$ cat src/rtl/cic_comb_decim_if.sv
// Decimated result channel of the comb stage: dout/dout_valid offered by the
// comb, dout_ready returned by the consumer.
interface cic_comb_decim_if #(
  parameter int W = 16
);
  // A result transfers on any rising edge where dout_valid and dout_ready are
  // both high; while dout_valid=1 and dout_ready=0 the source holds dout stable.
  logic [W-1:0] dout;
  logic         dout_valid;
  logic         dout_ready;

  modport master (output dout, output dout_valid, input dout_ready);
  modport slave  (input dout, input dout_valid, output dout_ready);
endinterface

$ cat src/rtl/cic_comb_decim.sv
// Decimating comb (N=1, M=1) behind an integrator: every R enabled samples it
// emits acc minus the acc seen at the previous strobe, with sticky overrun flag.
module cic_comb_decim #(
  parameter int W  = 16,
  parameter int R  = 4,
  parameter int CW = $clog2(R)
) (
  input  logic                    clk,
  input  logic                    rst,
  input  logic                    clr,
  input  logic                    en,
  input  logic [W-1:0]            acc,
  cic_comb_decim_if.master        out,
  output logic                    ovf
);

  generate
    if (R < 2) begin : g_bad_r
      $error("cic_comb_decim: R must be at least 2");
    end
  endgenerate

  // Reset asserts immediately but releases two edges later, in step with clk.
  logic [1:0] rst_sync;
  logic       rst_hold;

  always_ff @(posedge clk or posedge rst) begin
    if (rst) begin
      rst_sync <= 2'b11;
    end else begin
      rst_sync <= {rst_sync[0], 1'b0};
    end
  end

  assign rst_hold = rst_sync[1];

  logic [CW-1:0] cnt;
  logic [W-1:0]  prev;
  logic [W-1:0]  dout_q;
  logic          valid_q;
  logic          sample;
  logic          strobe;
  logic [W-1:0]  res;

  assign sample = en & ~clr;
  assign strobe = sample && (cnt == CW'(R - 1));
  assign res    = acc - prev;

  always_ff @(posedge clk or posedge rst) begin
    if (rst) begin
      cnt     <= '0;
      prev    <= '0;
      dout_q  <= '0;
      valid_q <= 1'b0;
      ovf     <= 1'b0;
    end else if (rst_hold || clr) begin
      cnt     <= '0;
      prev    <= '0;
      dout_q  <= '0;
      valid_q <= 1'b0;
      ovf     <= 1'b0;
    end else begin
      if (strobe) begin
        cnt  <= '0;
        prev <= acc;
      end else if (sample) begin
        cnt <= cnt + 1'b1;
      end

      // A dropped result still advances prev so the next window stays correct.
      if (strobe) begin
        if (!valid_q || out.dout_ready) begin
          dout_q  <= res;
          valid_q <= 1'b1;
        end else begin
          ovf <= 1'b1;
        end
      end else if (valid_q && out.dout_ready) begin
        valid_q <= 1'b0;
      end
    end
  end

  assign out.dout       = dout_q;
  assign out.dout_valid = valid_q;

endmodule

$ cat src/flat_wrapper.sv
// flat-port wrapper written by rule: the top's interface ports become plain ports
module cic_comb_decim_flat 
#(
  parameter int W  = 16,
  parameter int R  = 4,
  parameter int CW = $clog2(R)
)
  (clk, rst, clr, en, acc, ovf, out_dout, out_dout_valid, out_dout_ready);
  cic_comb_decim_if #(.W(W)) out_i ();
  input  logic clk;
  input  logic rst;
  input  logic clr;
  input  logic en;
  input  logic [W-1:0] acc;
  output logic ovf;
  output wire logic [$bits(out_i.dout)-1:0] out_dout;
  output wire logic [$bits(out_i.dout_valid)-1:0] out_dout_valid;
  input wire logic [$bits(out_i.dout_ready)-1:0] out_dout_ready;
  assign out_dout = out_i.dout;
  assign out_dout_valid = out_i.dout_valid;
  assign out_i.dout_ready = out_dout_ready;
  cic_comb_decim #(.W(W), .R(R), .CW(CW)) u_core (.clk(clk), .rst(rst), .clr(clr), .en(en), .acc(acc), .out(out_i), .ovf(ovf));
endmodule
$ cat config.mk
export PLATFORM = ihp-sg13g2
export DESIGN_NAME = cic_comb_decim_flat
export DESIGN_NICKNAME = d
export VERILOG_FILES = /design/src/rtl/cic_comb_decim_if.sv /design/src/rtl/cic_comb_decim.sv /design/src/flat_wrapper.sv
export SDC_FILE = /design/constraint.sdc
export NUM_CORES = 1
export LEC_CHECK = 0
export BUFFER_PORTS_ARGS = -buffer_cell sg13g2_buf_2
export CAP_MARGIN = 20
export CORE_AREA = 18 18 125 128
export CTS_CLUSTER_SIZE = 6
export DETAILED_ROUTE_END_ITERATION = 12
export DIE_AREA = 0 0 143 146
export PLACE_DENSITY = 0.61
export SYNTH_ARGS = -nofsm -noshare
export SYNTH_HDL_FRONTEND = slang
export SYNTH_SLANG_ARGS = --single-unit
$ cat constraint.sdc
create_clock -name clk -period 2.05 [get_ports clk]
set_clock_uncertainty 0.05 [all_clocks]
set_input_delay 0.41 -clock clk [delete_from_list [all_inputs] [get_ports clk]]
set_output_delay 0.41 -clock clk [all_outputs]
set_load 0.1 [all_outputs]
Word level (Yosys, flattened, before mapping). Cells that the tools add are included.

Equality and inequality tests: 3. Reduce and logical (&&, ||, !) cells: 12. Add/subtract/negate cells: 2. Bitwise operators: 2. Mux-type cells: 15.

Operators with widths (count): 16-bit two-way mux (5); 16-bit subtractor (1); 1-bit two-way mux (7); 2-bit two-way mux (3); 2-bit AND reduction (3); 3-bit nonzero test (2); 2-bit nonzero test (2); 3-bit inequality test, second input constant (1); 2-bit by 1-bit adder with 2-bit output, second input constant (1); 2-bit equality test, second input constant (1); 1-bit logical AND (2); 1-bit logical OR (2); 2-bit by 1-bit inequality test with 1-bit output, second input constant (1); 1-bit bitwise AND (1); 1-bit logical NOT (1); 1-bit NOT (1).

Output and inout port bits: 18. Word-level logic and storage cells: 40. Register bits after elaboration: 38. Bits of input ports: 21.

Logic depth before layout (Yosys ltp).
Word-level depth: 5. Mapped depth: 8.

Worst setup path after synthesis. Ideal clock, no wire load.

Path type: input to register. From: input port acc[0]. To: register u_core.dout_q[13], in the netlist u_core.out.dout[13]. Path slack: 0.479 ns. Data required time: 1.877 ns. Arrival: 1.398 ns. Stages on the path: 8. Buffers on the path: 0. Cells stage by stage: nor2b_2 > a221oi_1 > nand4_1 > a22oi_1 > nor3_1 > nor3_2 > mux2_1 > nand2_1.

Longest elaborated chain between the ends: 4.

RTL lines: start: declaration (RTL line flat_wrapper.sv:14) `input logic [W-1:0] acc;`; 16-bit subtractor (RTL line cic_comb_decim.sv:47) `assign res = acc - prev;`; 16-bit two-way mux (RTL line cic_comb_decim.sv:72) `if (!valid_q || out.dout_ready) begin`; 16-bit two-way mux (RTL line cic_comb_decim.sv:71) `if (strobe) begin`; 16-bit two-way mux (RTL line cic_comb_decim.sv:56) `end else if (rst_hold || clr) begin`; end signal: assignment (RTL line cic_comb_decim.sv:73) `dout_q <= res;`; end: declaration (RTL line cic_comb_decim.sv:39) `logic [W-1:0] dout_q;`.

Every way passes these cells. The select of a mux whose other input is x is not followed. A chain may end at the register's enable or synchronous reset.

Final worst setup path.
From: register u_core.prev[1]. To: register u_core.dout_q[13], in the netlist u_core.out.dout[13].

Longest elaborated chain between the ends: 4.

RTL lines: start: declaration (RTL line cic_comb_decim.sv:38) `logic [W-1:0] prev;`; start signal: assignment (RTL line cic_comb_decim.sv:52) `prev <= '0;`; start signal: assignment (RTL line cic_comb_decim.sv:58) `prev <= '0;`; start signal: assignment (RTL line cic_comb_decim.sv:65) `prev <= acc;`; 16-bit subtractor (RTL line cic_comb_decim.sv:47); 16-bit two-way mux (RTL line cic_comb_decim.sv:72); 16-bit two-way mux (RTL line cic_comb_decim.sv:71); 16-bit two-way mux (RTL line cic_comb_decim.sv:56).

Every way passes these cells. The select of a mux whose other input is x is not followed.

==> results_tabular.tex <==
\begin{tabular}{lr}
\hline
Metric & Value \\
\hline
\multicolumn{2}{l}{\textbf{Outcome}} \\
Result of the run & finished clean \\
\multicolumn{2}{l}{\textbf{Logic synthesis}} \\
Post-synth design cell area & around 4100 um2 \\
Register area share after synthesis & 0.4500 \\
Syn nets & between 300 and 400 \\
Cell type contributing the most total cell area after synthesis & dfrbpq\_1 \\
Post-Syn Area per Cell & 14.67 um2 \\
Area share of the largest cell type after synthesis & 0.4500 \\
Count of distinct cell types in the synthesized netlist & 26 \\
Most area-consuming cells after synthesis & dfrbpq\_1 (45\%), nand2\_1 (10\%), xnor2\_1 (7.0\%) \\
Number of warning messages in the yosys log & 1 \\
Number of standard cells after synthesis & 282 \\
Flip-flop and latch count after synthesis & 38 \\
\multicolumn{2}{l}{\textbf{Power and ir drop}} \\
Total leakage power & about 420 nW \\
Worst VDD drop & between 0.002 and 0.003 V \\
Power per cell area & 304.9 nW/um2 \\
\multicolumn{2}{l}{\textbf{Cells and area}} \\
Fraction of layout instances using a drive strength above 1 & 0.1554 \\
Number of antenna diodes & 0 \\
Relative area change from synthesis to final layout & 13.55\% \\
Total Nets Final & 362 \\
\multicolumn{2}{l}{\textbf{Timing}} \\
Tmin final & between 1.5 and 2 ns \\
Count of endpoints failing setup in the final report & 0 \\
Hold violation count in the final report & 0 \\
Number of max-slew violations in the final report & 0 \\
Post-route worst setup slack & between 0.4 and 0.5 ns \\
Maximum clock rate & roughly 620 MHz \\
Period utilization & 0.7900 \\
Post-Route Setup TNS & 0 ns \\
Slew margin rel. & 0.8798 \\
Setup repair after global routing missed its margin & no \\
Worst Tran Pin Value & about 0.30 ns \\
Number of max-fanout violations in the final report & 0 \\
\multicolumn{2}{l}{\textbf{Setup path}} \\
CP Buf/Inv Count & 0 \\
Type of destination of the critical path & flop \\
Kind of critical path & reg2reg \\
CP Launch Type & flop \\
Worst EP required & between 2 and 2.5 ns \\
Reg-to-reg setup timing slack & 0.43 ns \\
Critical-path cell list & nor2b\_2 -> a221oi\_1 -> nand4\_1 -> a22oi\_1 -> nor3\_1 -> nor3\_2 -> mux2\_1 -> nand2\_1 \\
Highest cell delay on the worst timing path & 0.26 ns \\
Arr. time, crit path & 1.68 ns \\
Max Fanout on Critical Path & 6 \\
Dominant delay contributor by cell family on the critical path & simple AND/OR/NAND/NOR gates \\
FF-to-FF Start & u\_core.prev[1]\$\_DFFE\_PP0P\_ \\
End of the worst register-to-register path & u\_core.out.dout[13]\$\_DFFE\_PP0P\_ \\
Depth of the worst register-to-register path & 8 \\
Cell with the largest stage delay on the worst path & a22oi\_1 \\
\multicolumn{2}{l}{\textbf{Clock network}} \\
Number of H-tree branching levels & 3 \\
CTS tree & done \\
Number of setup buffers added after CTS & 0 \\
Clock transition at the register clock pins on the worst setup and hold paths after CTS & $\sim$0.050 ns \\
TritonCTS sink count & 38 \\
Hold buffers post-CTS & 0 \\
TritonCTS buffer count & 9 \\
Gates resized, CTS repair & 0 \\
Clock root cell & buf\_4 \\
Insertion delay of the later-clocked pin in the worst-skew pair & approximately 0.23 ns \\
Bufs on Longest Clock Path & 2 \\
\multicolumn{2}{l}{\textbf{Routing}} \\
Vias per cell & about 5.8 \\
Post-route ant nets & 0 \\
First DRT Iteration DRCs & around 110 \\
Count of TritonRoute iterations in the first routing pass & 5 \\
Remaining design rule violation count & 0 \\
Detailed-route wire length per cell & roughly 23 um \\
Total wire length after detailed routing & roughly 8000 um \\
Routed Metal3 length & $\sim$3500 um \\
Number of vias in the routed layout & about 2000 \\
Metal2 WL & 4328 um \\
Detailed-routed wire length on Metal4 & around 110 um \\
\multicolumn{2}{l}{\textbf{Worst hold path}} \\
Worst Hold Path Cells & 0 \\
Hold endpoint & u\_core.rst\_sync[1]\$\_DFF\_PP1\_ \\
Hold WC Path Type & reg2reg \\
Beginning of the worst hold path & u\_core.rst\_sync[0]\$\_DFF\_PP1\_ \\
\multicolumn{2}{l}{\textbf{Floorplanning}} \\
Die boundary height & about 150 um \\
DIE AREA & around 21000 um2 \\
Initial standard-cell utilization of the core & 0.3668 \\
Number of well taps & 0 \\
Placeable Area & approximately 11000 um2 \\
Total I/O pin count & 39 \\
Number of rows in the core area & 28 \\
Die width & around 140 um \\
\multicolumn{2}{l}{\textbf{Global route}} \\
Grt total ovfl & 0 \\
Via count of the first global-routing pass & 2056 \\
Global-route wire length before repair & about 12000 um \\
Maximum number of pins on one net before global-route repair & 9 \\
Antenna violations before repair & 0 \\
Combined global-route utilization of all metal layers & 0.05323 \\
\multicolumn{2}{l}{\textbf{Placed design}} \\
Port bufs & 38 \\
Worst slack at placement & 0.2161 ns \\
Routability congestion estimate & between 0.4 and 0.5 \\
Sum of net half-perimeters after detailed placement & 6245 um \\
\multicolumn{2}{l}{\textbf{Flow run}} \\
Max capacitance violation total & 0 \\
\hline
\end{tabular}
## worst reg2reg max path, stage by stage, from the launching register on
cell	delay (ns)
dfrbpq_1	0.22
nor2b_2	0.12
a221oi_1	0.19
nand4_1	0.19
a22oi_1	0.26
nor3_1	0.12
nor3_2	0.14
mux2_1	0.19
nand2_1	0.03
## power by group
part | internal, W | total, W | switching (W)
logic | 0.0000343 | 0.0000868 | 0.0000525
clock network | 0.000164 | 0.000342 | 0.000178
registers | 0.00100 | 0.00100 | 0.00000115
## logic make-up (layout without fill, tap and decap cells)
kind of cell / count (synthesis) / in the layout / share of synthesized area
AO/OA/AOI/OAI: 57 / 57 / 0.1351
AND/OR/NAND/NOR: 137 / 137 / 0.2820
XOR/XNOR: 27 / 27 / 0.09474
flip-flops: 38 / 38 / 0.4500
buffers and inverters: 21 / 80 / 0.03202
multiplexers: 1 / 1 / 0.004386
other: 1 / 1 / 0.001754
## how the worst max path moves through the flow
stage / from / end / slack (ns) / cells past startpoint
after floorplan: acc[0] / u_core.out.dout[13]$_DFFE_PP0P_ / 0.48 / 8
after global placement: acc[1] / u_core.out.dout[13]$_DFFE_PP0P_ / 0.23 / 9
after detailed placement: acc[1] / u_core.out.dout[13]$_DFFE_PP0P_ / 0.22 / 9
after CTS: u_core.prev[1]$_DFFE_PP0P_ / u_core.out.dout[13]$_DFFE_PP0P_ / 0.44 / 8
after global routing: u_core.prev[1]$_DFFE_PP0P_ / u_core.out.dout[13]$_DFFE_PP0P_ / 0.29 / 8
final: u_core.prev[1]$_DFFE_PP0P_ / u_core.out.dout[13]$_DFFE_PP0P_ / 0.43 / 8
## sequential cells by signal, summed over array words and instances (netlist names)
signal                 cells
u_core.rst_sync            2
u_core.out.dout           16
u_core.out.dout_valid      1
u_core.cnt                 2
u_core.ovf                 1
u_core.prev               16
## placed cells by master, fill, tap and decap left out
| cell type | Yosys | layout |
|---|---|---|
| mux2_1 | 1 | 1 |
| nor3_2 | 2 | 2 |
| xor2_1 | 7 | 7 |
| nor2_1 | 15 | 15 |
| a21oi_1 | 23 | 23 |
| buf_2 | 0 | 39 |
| nor3_1 | 9 | 9 |
| nand2_1 | 58 | 58 |
| tiehi | 1 | 1 |
| a22oi_1 | 4 | 4 |
| and2_1 | 8 | 8 |
| inv_1 | 11 | 13 |
| dfrbpq_1 | 38 | 38 |
| nor2b_2 | 2 | 2 |
| xnor2_1 | 20 | 20 |
| a21o_1 | 2 | 2 |
| buf_1 | 10 | 19 |
| and3_1 | 2 | 2 |
| nand4_1 | 5 | 5 |
| nand3_1 | 6 | 6 |
| nor2b_1 | 8 | 8 |
| or2_1 | 1 | 1 |
| nand2b_1 | 16 | 16 |
| buf_4 | 0 | 9 |
| a21oi_2 | 1 | 1 |
| nand3b_1 | 5 | 5 |
| o21ai_1 | 23 | 23 |
| a221oi_1 | 4 | 4 |
## routing by layer
| metal | vias up | track usage | share of wire |
|---|---|---|---|
| Metal4 | 0 | 0.001732 | 0.014 |
| Metal2 | 882 | 0.1299 | 0.55 |
| Metal5 | - | 0 | 0 |
| Metal3 | 18 | 0.08547 | 0.44 |
| Metal1 | 1089 | - | - |
## per-stage QoR
| step | cells | total power (W) | hold slack (ns) | cell area, um2 | utilization |
|---|---|---|---|---|---|
| floorplan | 282 | 0.001065 | 0.1336 | 4137 | - |
| finish | 341 | 0.001432 | 0.1461 | 4697 | 0.4165 |
| global placement | 330 | 0.001102 | 0.1348 | 4556 | 0.4040 |
| global route | 341 | 0.001480 | 0.1531 | 4697 | 0.4165 |
| CTS | 341 | 0.001442 | 0.1483 | 4697 | 0.4165 |
| detailed placement | 330 | 0.001103 | 0.1369 | 4556 | 0.4040 |
## synth_stat cells
master    number
a22oi_1        4
nand4_1        5
nand3b_1       5
nand2b_1      16
xor2_1         7
nor2b_1        8
inv_1         11
nand2_1       58
o21ai_1       23
nor2_1        15
a21oi_2        1
nand3_1        6
a21oi_1       23
and2_1         8
a221oi_1       4
and3_1         2
buf_1         10
nor2b_2        2
mux2_1         1
a21o_1         2
nor3_2         2
dfrbpq_1      38
tiehi          1
xnor2_1       20
nor3_1         9
or2_1          1
## final cells by class
cell class,count,area (um2)
fill,739,6581
multi-input combinational,222,2136
sequential,38,1862
timing repair buffer,58,491.7
clock buffer,9,130.6
inverter,11,59.88
clock inverter,2,10.89
tie,1,7.258
(Power assumes the default switching activity.)
